File: config.mk
export PLATFORM = asap7
export DESIGN_NAME = bitstuff_nrzi_encode
export DESIGN_NICKNAME = d
export VERILOG_FILES = /design/src/rtl/bitstuff_nrzi_encode.sv
export SDC_FILE = /design/constraint.sdc
export NUM_CORES = 1
export LEC_CHECK = 0
export ABC_AREA = 1
export BUFFER_PORTS_ARGS = -buffer_cell BUFx2_ASAP7_75t_R
export CAP_MARGIN = 25
export CORE_AREA = 1 1 5.1 5.3
export CORNER = TC
export CTS_BUF_LIST = BUFx2_ASAP7_75t_R
export CTS_CLUSTER_SIZE = 20
export DETAILED_ROUTE_END_ITERATION = 6
export DIE_AREA = 0 0 6.1 6.3
export GPL_TIMING_DRIVEN = 0
export PLACE_DENSITY = 0.66
export SLEW_MARGIN = 40
export SYNTH_ARGS = -nofsm -noshare
export SYNTH_HDL_FRONTEND = slang
export SYNTH_SLANG_ARGS = --single-unit
File: constraint.sdc
# times in ps, capacitances in fF
create_clock -name clock -period 280 [get_ports clock]
set_input_delay 14 -clock clock [delete_from_list [all_inputs] [get_ports clock]]
set_output_delay 14 -clock clock [all_outputs]
set_load 0.5 [all_outputs]
File: src/rtl/bitstuff_nrzi_encode.sv
// ---------------------------------------------------------------------------
// bitstuff_nrzi_encode
//
// Purpose: USB-style transmit back end. It takes a serial packet bit stream,
// inserts a stuffed 0 after STUFF_LEN consecutive data 1s, and NRZI-encodes
// the result for the downstream DP/DM line encoder. The encoder state is
// seeded as if a SYNC pattern was just sent: the last line level is K (0) and
// the SYNC's final data 1 already counts toward the stuffing run.
//
// Parameters:
//   STUFF_LEN     consecutive data-1 count that forces a stuffed 0 (2..7)
//
// Ports:
//   clock         single clock, all state updates on its rising edge
//   reset_n       synchronous, active-low reset
//   in_bit        serial packet bit (LSB-first order already applied)
//   in_valid      in_bit valid; high for the whole packet, held across stalls
//   in_ready      block accepts in_bit this cycle (transfer = valid & ready)
//   enc_done      one-cycle pulse from the DP/DM encoder when EOP is complete
//   nrzi_out_bit  NRZI line level, 1 = J, 0 = K (0 when not sending)
//   nrzi_sending  nrzi_out_bit valid; contiguous for the whole packet
// ---------------------------------------------------------------------------
module bitstuff_nrzi_encode #(
  parameter int STUFF_LEN = 6
) (
  input  logic clock,
  input  logic reset_n,
  input  logic in_bit,
  input  logic in_valid,
  output logic in_ready,
  input  logic enc_done,
  output logic nrzi_out_bit,
  output logic nrzi_sending
);

  localparam logic [1:0] IDLE      = 2'd0;
  localparam logic [1:0] SEND      = 2'd1;
  localparam logic [1:0] STUFF     = 2'd2;
  localparam logic [1:0] WAIT_DONE = 2'd3;

  localparam logic [2:0] STUFF_CNT = 3'(STUFF_LEN);

  logic [1:0] state_reg, state_next;
  logic [2:0] ones_reg, ones_next;
  logic       prev_reg, prev_next;
  logic       out_reg, out_next;
  logic       sending_reg, sending_next;

  // Encoding of the data bit presented this cycle. In IDLE the encoder is
  // re-seeded (level K, one 1 already counted) so every packet starts fresh,
  // regardless of what the previous packet left in the registers.
  logic       base_level;
  logic [2:0] base_ones;
  logic       data_level;
  logic [2:0] data_ones;

  always_comb begin
    base_level = (state_reg == IDLE) ? 1'b0 : prev_reg;
    base_ones  = (state_reg == IDLE) ? 3'd1 : ones_reg;
    // NRZI: a data 0 toggles the line, a data 1 holds it.
    data_level = in_bit ? base_level : ~base_level;
    data_ones  = in_bit ? (base_ones + 3'd1) : 3'd0;
  end

  assign in_ready = (state_reg == IDLE) || (state_reg == SEND);

  always_comb begin
    state_next   = state_reg;
    ones_next    = ones_reg;
    prev_next    = prev_reg;
    out_next     = 1'b0;
    sending_next = 1'b0;

    case (state_reg)
      IDLE, SEND: begin
        if (in_valid) begin
          prev_next    = data_level;
          ones_next    = data_ones;
          out_next     = data_level;
          sending_next = 1'b1;
          // A stuff is still owed even if this was the packet's last bit;
          // STUFF runs before SEND gets to see in_valid low.
          if (in_bit && (data_ones == STUFF_CNT)) begin
            state_next = STUFF;
          end else begin
            state_next = SEND;
          end
        end else if (state_reg == SEND) begin
          // End of packet: sending drops at this edge, then wait for EOP.
          state_next = WAIT_DONE;
        end
      end

      STUFF: begin
        // Stuffed 0 toggles the line; upstream is stalled for this cycle.
        prev_next    = ~prev_reg;
        out_next     = ~prev_reg;
        sending_next = 1'b1;
        ones_next    = 3'd0;
        state_next   = SEND;
      end

      WAIT_DONE: begin
        if (enc_done) begin
          state_next = IDLE;
        end
      end

      default: begin
        state_next = IDLE;
      end
    endcase
  end

  always_ff @(posedge clock) begin
    if (!reset_n) begin
      state_reg   <= IDLE;
      ones_reg    <= 3'd0;
      prev_reg    <= 1'b0;
      out_reg     <= 1'b0;
      sending_reg <= 1'b0;
    end else begin
      state_reg   <= state_next;
      ones_reg    <= ones_next;
      prev_reg    <= prev_next;
      out_reg     <= out_next;
      sending_reg <= sending_next;
    end
  end

  assign nrzi_out_bit = out_reg;
  assign nrzi_sending = sending_reg;

endmodule

# ---- Word-level counts from Yosys, hierarchy flattened
# Index checks and enable logic that the tools add are counted.
dict set report totals {
  out_inout_bits 3
  register_bits 8
  inputBits 5
  word_cells 39
}
dict set report classes {
  n_reduce_logical 7
  bitwise_logic 2
  mux 17
  n_addsub 1
  n_eq_ne 7
}
# operator n
set ops {}
lappend ops {{$mux 3} 3}
lappend ops {{$mux 2} 4}
lappend ops {{$pmux 1 s2} 3}
lappend ops {{$pmux 2 s3} 1}
lappend ops {{$pmux 3 s2} 1}
lappend ops {{$mux 1} 5}
lappend ops {{$eq 2x2->1 const B} 2}
lappend ops {{$ne 2x2->1 const B} 2}
lappend ops {{$reduce_and 2->1} 2}
lappend ops {{$add 3x1->3 const B} 1}
lappend ops {{$eq 3x3->1 const B} 1}
lappend ops {{$ne 3x3->1 const B} 1}
lappend ops {{$eq 2x1->1 const B} 1}
lappend ops {{$logic_not 2->1} 1}
lappend ops {{$not 1->1} 2}
lappend ops {{$reduce_bool 2->1} 1}
lappend ops {{$reduce_or 2->1} 1}
lappend ops {{$logic_and 1x1->1} 1}
lappend ops {{$logic_or 1x1->1} 1}

# ---- Depth between registers and ports, before layout
# Gate-level depths: netlist of the first run.
dict set report logic_depth {
  depth_word 9
  depth_mapped 7
  ltp_nobuf 7
}

# ---- Worst setup path before layout of the first run
# OpenSTA, ideal clock, no wires.
dict set report synth_path {
  path_kind {reg-to-reg}
  startpoint {register state_reg[1]}
  endpoint {register ones_reg[0]}
  stages_incl_launch_ff 6
  t_required_ps 259.4
  path_buffers 0
  period_less_slack_ps 201.3
  setup_ps 20.6
  setup_slack_ps 78.7
  arrival_time_ps 180.7
  cell_sequence {DFFHQNx1 -> INVx3 -> NAND2x2 -> NAND2x2 -> AO21x1 -> AOI21x1}
}
dict set report synth_via {
  elab_chain_len 6
  elab_cells_between_ends 12
  classes_between {add/sub: 1; eq/ne: 3; mux: 4; reduce/logical: 4}
}
# element line_no
set synth_rtl {}
lappend synth_rtl {{start, declared} 43} ;# logic [1:0] state_reg, state_next;
lappend synth_rtl {{start signal, assigned} 123} ;# state_reg <= state_next;
lappend synth_rtl {{$logic_not 2->1} {59, 74}}
lappend synth_rtl {{$mux 3} 59} ;# base_ones = (state_reg == IDLE) ? 3'd1 : ones_reg;
lappend synth_rtl {{$add 3x1->3} 62} ;# data_ones = in_bit ? (base_ones + 3'd1) : 3'd0;
lappend synth_rtl {{$mux 3} 62}
lappend synth_rtl {{$mux 3} 76} ;# if (in_valid) begin
lappend synth_rtl {{$pmux 3 s2} 74} ;# case (state_reg)
lappend synth_rtl {{end signal, assigned} 124} ;# ones_reg <= ones_next;
lappend synth_rtl {{end, declared} 44} ;# logic [2:0] ones_reg, ones_next;
# Several ways; a longest one is shown, not always the timed one. The select of a mux whose other input is x is not followed.
# A chain may end at the register's enable or synchronous reset.

# ---- Worst setup path after layout of the first run
# Ends and elaborated chain as after synthesis.

==> impl_results.md, run 1 <==
- Starting DRT DRC Count: 1
- RR Startpoint: state_reg[1]
- Setup TNS after final layout: 0 ps
- Number of distinct library cells after synthesis: 23
- Io pins: 8
- Commonest non-fill, non-tap cells in the layout: 11 x BUFx2, 8 x INVx1, 8 x DFFHQNx1, 7 x AOI21x1, 5 x NAND2x1
- Crit path launch type: register
- Worst reg-to-reg setup slack: 71 ps
- CTS tree: done
- First-pass GRT wire length: 181 um
- Share of layout cells above drive strength 1: 39.1%
- Area growth syn-to-layout: 22.9%
- Final Max Slew Viols: 0
- Vias in the first global route: 466
- Yosys Warn Count: 1
- CTS Root Cell: BUFx2
- Clk buf depth: 2
- Total CTS buffers: 3
- Final instance area: 9.01 um2
- Least-Margin Pin Slew: 97.4 ps
- Final Routed Wirelength: 103 um
- Mean Syn Cell Area: 0.126 um2
- Gate Count Post-Synth: 58
- FF-to-FF path depth: 5
- Leak pwr: 0.00699 uW
- Die ar.: 38.4 um2
- R2r endpoint: ones_reg[0]
- Placer Congestion: 0.470
- Commonest non-fill, non-tap cell in the layout: BUFx2
- Slew HR: 69.6%
- Drc violations: 0
- Layout Skew: 1.71 ps
- Switching Power: 24.7 uW
- Routed vias/inst: 4.78
- Fmax: 4.79 GHz
- CP Data Arrival Time: 234 ps
- Max cap viols: 0
- Diodes inserted: 0
- Endpoint class of the critical path: register
- CTS resizes: 0
- GRT Resource Usage Total: 3.98%
- Crit path max fanout: 7
- Hold Path End: state_reg[0]
- Register bit total from synthesis: 8
- Post-CTS Setup Repair Bufs: 0
- H-tree levels: 1
- Final Hold Vio Count: 0
- Unrepaired setup endpoints after global routing: false
- M3 usage: 7.16%
- Flop pwr share: 49.7%
- Largest net degree at the start of global routing: 8
- # setup viols final: 0
- Sw Share: 30.7%
- Comb pwr share: 22.7%
- Syn Nets: 63
- IO buf count: 7
- Final ANT Viol Nets: 0
- Drt wl/cell: 1.04 um
- Worst-skew pair later-pin latency: 37 ps
- Worst hold start: enc_done
- Die height: 6.30 um
- Core area: 16.4 um2
- Vias: 473
- Cell Area, Synth: 7.33 um2
- Status: finished, final reports clean
- Clock Sinks: 8
- Seq/Total Area, Yosys: 31.8%
- Final min period: 209 ps
- Placed inst area: 8.72 um2
- M2 Use GR: 7.46%
- Critical path required time: 305 ps
- Post-DP HPWL: 87.2 um
- GR Overflow Total: 0
- M4 usage: 2.18%
- Top Usage Layer GRT: M2
- Fin crit share: 74.6%
- # nets final: 76
- Hold WC Path Type: primary input to register
- Site row count: 15
- Clk pwr share: 27.6%
- Internal power: 55.9 uW
- Maximum vdd drop: 1.88 mV
- Crit Path Class: register to register
- DR pass1 iterations: 3
- Die width: 6.10 um
- Clock Pin Slew Worst Setup and Hold Paths: 16 ps
- Cell depth of the worst hold path: 3
- Power per cell area: 8950 mW/mm2
- Starting density of the core: 44.7%
- Max FFs per register: 3
## cells in the mapped netlist (all sizes together)
library cell	instances	share of area [%]
AND2	2	3.2
AND3	1	1.2
AO21	2	2.4
AOI21	7	11
AOI211	1	2.4
BUF	1	2.0
DFFHQN	8	32
INV	12	8.7
NAND2	9	14
NAND3	1	2.2
NOR2	5	6.8
NOR3	1	2.2
OA21	2	2.8
OAI21	3	4.8
OR2	1	1.2
OR3	1	1.2
XOR2	1	2.2
## per-stage QoR
step / setup slack [ps] / util [%] / instances / power (uW) / hold WS (ps)
after detailed placement: 66.9 / 53.2 / 95 / 59.4 / 38.1
after floorplan: 78.7 / - / 58 / 55.8 / 17.1
after global placement: 67.7 / 53.2 / 95 / 59.2 / 37.3
after global routing: 61.6 / 54.9 / 99 / 83.9 / 3.39
after CTS: 70.0 / 54.9 / 99 / 81.7 / 4.66
final: 71.1 / 54.9 / 99 / 80.6 / 6.19
## timing repair
item                       in CTS  in global routing
setup endpoints to repair       0                  0
hold buffers                    1                  0
hold endpoints to repair        2                  0
## power groups by stage
stage               logic [uW]  clock network [uW]  registers (uW)
floorplan                 15.1                   0            40.8
global placement          18.2                   0            41.0
detailed placement        18.3                   0            41.1
CTS                       18.5                23.1            40.0
global route              19.4                24.4            40.1
finish                    18.3                22.3            40.0
## worst max-delay path: stages, from the launching register on
cell and delay, ps:
DFFHQNx1 92, INVx3 22, NAND2x2 23, NAND2x2 19
AO21x1 27, AOI21x1 13
## how the worst max path moves through the flow
stage,startpoint,end
2_1_floorplan,state_reg[1],ones_reg[0]
4_1_cts,state_reg[1],ones_reg[0]
3_5_place_dp,state_reg[1],ones_reg[0]
3_3_place_gp,state_reg[1],ones_reg[0]
6_report,state_reg[1],ones_reg[0]
5_1_grt,state_reg[1],ones_reg[0]
## routing by layer
metal,part of all wire (%),routed length [um]
M2,38,39
M3,47,48
M4,7.8,8
M5,6.8,7
M6,0,0
M7,0,0
## cells by family after synthesis
| family | Yosys count | share of synthesized area, % |
|---|---|---|
| and+or+nand+nor | 21 | 31.8 |
| buffers and inverters | 13 | 10.7 |
| AOI/OAI and AO/OA | 15 | 23.5 |
| xor gates and xnor gates | 1 | 2.19 |
| DFF | 8 | 31.8 |
## final cells by class
| type | count | area (um2) |
|---|---|---|
| timing repair buffer | 8 | 0.583 |
| clock buffer | 3 | 0.219 |
| buffer | 1 | 0.146 |
| multi-input combinational | 37 | 4.21 |
| fill | 107 | 7.39 |
| inverter | 12 | 0.642 |
| sequential | 8 | 2.33 |
| tap | 30 | 0.875 |
Power figures use the tool's default switching activity.
==> run 2: changes to the inputs <==
--- a/config.mk
+++ b/config.mk
@@ -5,7 +5,7 @@
 export SDC_FILE = /design/constraint.sdc
 export NUM_CORES = 1
 export LEC_CHECK = 0
-export ABC_AREA = 1
+export ABC_AREA = 0
 export BUFFER_PORTS_ARGS = -buffer_cell BUFx2_ASAP7_75t_R
 export CAP_MARGIN = 25
 export CORE_AREA = 1 1 5.1 5.3
@@ -15,7 +15,7 @@
 export DETAILED_ROUTE_END_ITERATION = 6
 export DIE_AREA = 0 0 6.1 6.3
 export GPL_TIMING_DRIVEN = 0
-export PLACE_DENSITY = 0.66
+export PLACE_DENSITY = 0.67
 export SLEW_MARGIN = 40
 export SYNTH_ARGS = -nofsm -noshare
 export SYNTH_HDL_FRONTEND = slang
==> constraint.sdc (replaced) <==
# times in ps, capacitances in fF
create_clock -name clock -period 190 [get_ports clock]
set_input_delay 9.5 -clock clock [delete_from_list [all_inputs] [get_ports clock]]
set_output_delay 9.5 -clock clock [all_outputs]
set_load 0.5 [all_outputs]
==> impl_results.md, run 2 <==
- Vias in the first global route: 529 (+14%)
- Clock Sinks: 8 (unchanged)
- Final Max Slew Viols: 0 (unchanged)
- # nets final: 82 (+7.9%)
- Crit Path Class: register to register
- Max cap viols: 0 (unchanged)
- Flop pwr share: 46.2% (-3.5 points)
- Slowest-stage cell, CP: DFFHQNx1
- Yosys Warn Count: 1 (unchanged)
- Switching Power: 34.8 uW (+41%)
- GR Overflow Total: 0 (unchanged)
- Final non-filler cell total: 105 (+6.1%)
- Drt wl/cell: 1.10 um (+6.2%)
- Die ar.: 38.4 um2 (unchanged)
- Worst slack at placement: -15.8 ps (-82.7 ps)
- IO buf count: 7 (unchanged)
- Area taken by multi-input logic gates: 3.94 um2 (-6.6%)
- Unrepaired setup endpoints after global routing: true
- CP most frequent cell: AND4x1
- Sw Share: 28.3% (-2.4 points)
- Die height: 6.30 um (unchanged)
- Vias: 521 (+10%)
- Total CTS buffers: 3 (unchanged)
- Largest net degree at the start of global routing: 11 (+3)
- Worst path max stage delay: 53 ps (-39 ps)
- Max FFs per register: 3 (unchanged)
- Starting density of the core: 42.8% (-2.0 points)
- Endpoint class of the critical path: register
- Diodes inserted: 0 (unchanged)
- Buffers & Inverters on Critical Path: 2 (+1)
- Commonest non-fill, non-tap cell in the layout: BUFx2
- First-pass GRT wire length: 208 um (+15%)
- Status: finished, violations left
- Share of layout cells above drive strength 1: 50.7% (+12 points)
- Final ANT Viol Nets: 0 (unchanged)
- Commonest cells post-synth: 8 x DFFHQNx1, 8 x INVx1, 5 x NAND2x1, 5 x OA21x2
- DP Cell Count: 93 (-2.1%)
- Reg area: 2.33 um2 (unchanged)
- Maximum vdd drop: 3.53 mV (+88%)
- Placer Congestion: 0.485 (+3.3%)
- Drc violations: 0 (unchanged)
- Number of distinct library cells after synthesis: 19 (-17%)
- Crit path launch type: register
- Area growth syn-to-layout: 34.7%
- Crit path max fanout: 5 (-2)
- Io pins: 8 (unchanged)
- Starting DRT DRC Count: 11 (+10)
- Cell Area, Synth: 7.01 um2 (-4.4%)
- Most used DFF post-synth: DFFHQNx1
- Post-DP HPWL: 76.1 um (-13%)
- Slew HR: 82.9% (+13 points)
- Comb pwr share: 26.8% (+4.1 points)
- Die width: 6.10 um (unchanged)
- Fin crit share: 103% (+29 points)
- Least-Margin Pin Slew: 54.8 ps (-42.6 ps)
- Clk pwr share: 27.0% (-0.6 points)
- Synth area leaders: DFFHQNx1 33%, OA21x2 7.3%, OA211x2 6.7%
- Fraction of registers with async set/reset: 0% (unchanged)
- Final Routed Wirelength: 116 um (+13%)
- Core area: 16.4 um2 (unchanged)
- Fillers: 90 (-16%)
- CP top delay family: simple AND/OR/NAND/NOR gates
- Final setup margin: -6.62 ps (-77.7 ps)
- GRT Resource Usage Total: 4.35% (+0.37 points)
- # setup viols final: 3 (+3)
- Routed vias/inst: 4.96 (+3.9%)
- H-tree levels: 1 (unchanged)
- Internal power: 88.3 uW (+58%)
- Clock Pin Slew Worst Setup and Hold Paths: 17 ps (about the same)
- Cell depth of the worst setup path: 5 (unchanged)
- FF-to-FF path depth: 5 (unchanged)
- DR pass1 iterations: 3 (unchanged)
- Commonest non-fill, non-tap cells in the layout: 12 x BUFx2, 8 x INVx1, 8 x BUFx3, 8 x DFFHQNx1, 5 x OA21x2
- Final Hold Vio Count: 0 (unchanged)
- Hold WC Path Type: primary input to register
- Seq/Total Area, Yosys: 33.3% (+1.5 points)
- Gate Count Post-Synth: 56 (-3.4%)
- Leak pwr: 0.00819 uW (+17%)
- Fmax: 5.09 GHz (+6.3%)
- Critical path required time: 219 ps (-87 ps)
- CTS tree: done
- Mean Syn Cell Area: 0.125 um2 (-0.96%)
- CTS Root Cell: BUFx2
- Worst-skew pair later-pin latency: 38 ps (about the same)
- Worst-path cell chain: BUFx12, INVx8, AND4x1, AND4x1, OA21x2
- Register bit total from synthesis: 8 (unchanged)
- Cell depth of the worst hold path: 3 (unchanged)
- Area leader, netlist: DFFHQNx1
- Power per cell area: 13000 mW/mm2 (+46%)
- Final min period: 197 ps (-12.3 ps)
- Clk buf depth: 2 (unchanged)
- Synth top area share: 33.3% (+1.5 points)
- CP Data Arrival Time: 225 ps (-9 ps)
- Site row count: 15 (unchanged)
- Failing checks: negative setup slack
- Syn Nets: 61 (-3.2%)
- Layout Skew: 2.96 ps (+1.25 ps)
[run 2: power by group through the flow]
| stage | clock network, uW | registers (uW) | logic [uW] |
|---|---|---|---|
| after floorplan | 0 | 58.1 | 21.6 |
| after global placement | 0 | 58.4 | 27.2 |
| after detailed placement | 0 | 58.4 | 27.2 |
| after CTS | 33.2 | 56.9 | 32.5 |
| after global routing | 35.8 | 57.1 | 34.7 |
| final | 33.2 | 56.9 | 33.1 |
[run 2: routing by layer]
layer  track usage [%]  wire [um]  share of wire [%]
M7                   0          0                  0
M6                   0          0                  0
M5                2.18          2                1.7
M4                2.52         10                8.6
M3                8.22         57                 49
M2                8.50         46                 40
[run 2: repair_timing]
action / 4_1_cts / 5_1_grt
setup buffers: 7 / 0
pin swaps: 1 / 3
hold buffers: 1 / 1
hold endpoints to repair: 1 / 2
gates resized for setup: 1 / 1
gates cloned: 0 / 0
endpoints found under the setup margin: 3 / 6
[run 2: logic make-up (layout without fill, tap and decap cells)]
family          Yosys count  count (layout)  synth area share (%)
compound gates           18              18                  29.7
simple gates             18              18                  23.3
buf+inv                  11              30                  11.4
flops                     8               8                  33.3
xor+xnor                  1               1                  2.29
[run 2: cell type report]
type | instances | share of cell area [%]
buffer | 2 | 3.40
clock buffer | 3 | 2.31
inverter | 9 | 5.25
multi-input combinational | 37 | 41.7
sequential | 8 | 24.7
tap | 30 | 9.26
timing repair buffer | 16 | 13.4
[run 2: path summary, 6_finish.rpt]
check               startpoint            to  slack [ps]
setup / recovery  state_reg[0]  state_reg[1]          -7
hold / removal        in_valid  state_reg[0]           3
setup reg to reg  state_reg[0]  state_reg[1]          -7
hold reg to reg    ones_reg[2]   ones_reg[2]          69
[run 2: per-stage QoR]
| stage | setup TNS, ps | hold WS (ps) | utilization [%] | cell area [um2] | total power, uW |
|---|---|---|---|---|---|
| after global placement | -27.3 | 37.8 | 51.2 | 8.40 | 85.6 |
| after global routing | -34.9 | 2.58 | 57.6 | 9.45 | 128 |
| after CTS | -5.36 | 1.27 | 57.1 | 9.36 | 123 |
| final | -12.5 | 3.36 | 57.6 | 9.45 | 123 |
| after detailed placement | -25.3 | 37.9 | 51.2 | 8.40 | 85.5 |
| after floorplan | -8.42 | 12.6 | - | 7.01 | 79.6 |
[run 2: worst min-delay path, delay by kind of cell]
family | cells | cell delay (ps)
buffers and inverters | 1 | 22
AOI/OAI and AO/OA | 2 | 24
==> run 3: changes to the inputs <==
==> constraint.sdc (replaced) <==
# times in ps, capacitances in fF
create_clock -name clock -period 180 [get_ports clock]
set_input_delay 9 -clock clock [delete_from_list [all_inputs] [get_ports clock]]
set_output_delay 9 -clock clock [all_outputs]
set_load 0.5 [all_outputs]
==> impl_results.md, run 3 (synthesis results as in run 2) <==
- Status: finished, violations left
- Failing checks: negative setup slack
- Power per cell area: 13900 mW/mm2 (+6.6%)
- Final setup margin: -14.5 ps (-7.90 ps)
- Io pins: 8 (unchanged)
- Unrepaired setup endpoints after global routing: true
- Commonest non-fill, non-tap cell in the layout: BUFx2
- M4 wire length: 8 um (-20%)
- Clk buf depth: 2 (unchanged)
- Die height: 6.30 um (unchanged)
- Placed inst area: 8.40 um2 (unchanged)
- Largest net degree at the start of global routing: 11 (unchanged)
- Crit path max fanout: 5 (unchanged)
- Drt wl/cell: 1.12 um (+1.1%)
- Fillers: 90 (unchanged)
- FF-to-FF path depth: 5 (unchanged)
- Max cap viols: 0 (unchanged)
- Leak pwr: 0.00812 uW (-0.81%)
- CP Data Arrival Time: 223 ps (-2 ps)
- R2r endpoint: state_reg[1]
- Critical path required time: 209 ps (-10 ps)
- GR Overflow Total: 0 (unchanged)
- Maximum vdd drop: 3.51 mV (-0.56%)
- Worst slack at placement: -26.2 ps (-10.4 ps)
- Worst-skew pair later-pin latency: 38 ps (about the same)
- Hold WC Path Type: primary input to register
- Final Hold Vio Count: 0 (unchanged)
- CTS tree: done
- Wire length on M2: 52 um (+13%)
- Worst reg-to-reg setup slack: -15 ps (-8 ps)
- Vias: 520 (-0.19%)
- Die width: 6.10 um (unchanged)
- Die ar.: 38.4 um2 (unchanged)
- Starting DRT DRC Count: 8 (-3)
- Diodes inserted: 0 (unchanged)
- CP startpoint: state_reg[0]
- First-pass GRT wire length: 205 um (-1.4%)
- Final ANT Viol Nets: 0 (unchanged)
- Core area: 16.4 um2 (unchanged)
- Routed vias/inst: 5.05 (+1.7%)
- Fmax: 5.14 GHz (+1.1%)
- Starting density of the core: 42.8% (unchanged)
- Setup TNS after final layout: -51.5 ps (-39.0 ps)
- Cell depth of the worst hold path: 2 (-1)
- Clock Sinks: 8 (unchanged)
- Worst hold start: reset_n
- Detail Route M3 WL: 50 um (-12%)
- H-tree levels: 1 (unchanged)
- Hold Path End: state_reg[1]
- Post-DP HPWL: 80.8 um (+6.2%)
- IO buf count: 7 (unchanged)
- # setup viols final: 6 (+3)
- Clock Pin Slew Worst Setup and Hold Paths: 17 ps (about the same)
- RR Startpoint: state_reg[0]
- Least-Margin Pin Slew: 53.7 ps (-1.09 ps)
- Drc violations: 0 (unchanged)
- Crit Path Class: register to register
- # nets final: 80 (-2.4%)
- Placer Congestion: 0.485 (about the same)
- Final min period: 195 ps (-2.10 ps)
- Final instance area: 9.35 um2 (-1.1%)
- Layout Skew: 2.17 ps (-0.795 ps)
- Slew HR: 83.2% (+0.34 points)
- Tot Pwr: 130 uW (+5.4%)
- CTS Root Cell: BUFx2
- GRT Resource Usage Total: 4.35% (+0.0050 points)
- Share of layout cells above drive strength 1: 49.3% (-1.4 points)
- Final Routed Wirelength: 115 um (-0.86%)
- Total CTS buffers: 3 (unchanged)
- DR pass1 iterations: 2 (-1)
- Endpoint class of the critical path: register
- Final Max Slew Viols: 0 (unchanged)
- Commonest non-fill, non-tap cells in the layout: 11 x BUFx2, 8 x INVx1, 8 x DFFHQNx1, 6 x BUFx3, 5 x OA21x2
- Crit path launch type: register
- Fin crit share: 108% (+4.6 points)
- Max FFs per register: 3 (unchanged)
- Vias in the first global route: 508 (-4.0%)
- Area growth syn-to-layout: 33.3%
- Site row count: 15 (unchanged)
-- run 3: changes by cell type in the layout (fill, tap and decap cells not counted), sizes merged --
cell,before,now
BUF,21,19
-- run 3: cell type report --
| class | count | area, um2 | share of cell area [%] |
|---|---|---|---|
| Multi-Input combinational cell | 37 | 3.94 | 42.1 |
| Sequential cell | 8 | 2.33 | 25.0 |
| Timing Repair Buffer | 14 | 1.17 | 12.5 |
| Tap cell | 30 | 0.875 | 9.36 |
| Inverter | 9 | 0.496 | 5.30 |
| Buffer | 2 | 0.321 | 3.43 |
| Clock buffer | 3 | 0.219 | 2.34 |
-- run 3: per-stage QoR --
step	instances	utilization, %	hold WS [ps]
finish	103	57.0	1.49
CTS	103	57.0	0.544
floorplan	56	-	12.1
detailed placement	93	51.2	37.5
global placement	93	51.2	37.3
global route	103	57.0	0.565
-- run 3: critical path: stages (launching register included) --
cell      delay [ps]
DFFHQNx1          53
BUFx12            31
INVx8              8
AND4x1            33
AND4x1            36
OA21x2            24
-- run 3: what timing repair did --
item	4_1_cts	5_1_grt
hold buffers	1	0
gates resized for setup	2	0
pin swaps	3	1
setup endpoints to repair	7	7
setup buffers	6	0
hold endpoints to repair	1	0
-- run 3: metal layers --
layer | vias up | track usage, % | part of all wire, %
M1 | 227 | - | -
M2 | 274 | 9.78 | 45
M3 | 11 | 6.92 | 43
M4 | 8 | 2.87 | 7.0
M5 | 0 | 2.29 | 3.5
M6 | 0 | 0 | 0
M7 | - | 0 | 0
-- run 3: worst max-delay path by stage --
| stage | end | slack (ps) | depth (start not counted) |
|---|---|---|---|
| after global placement | state_reg[1] | -27 | 5 |
| after CTS | state_reg[1] | -13 | 5 |
| after floorplan | state_reg[1] | -18 | 5 |
| final | state_reg[1] | -15 | 5 |
| after detailed placement | state_reg[1] | -26 | 5 |
| after global routing | state_reg[1] | -20 | 5 |
-- run 3: where the power goes --
| group | leakage (uW) | internal, uW | switching (uW) |
|---|---|---|---|
| sequential | 0.00180 | 57.1 | 2.97 |
| clock | 0.000205 | 17.1 | 18.4 |
| combinational | 0.00612 | 18.6 | 15.7 |
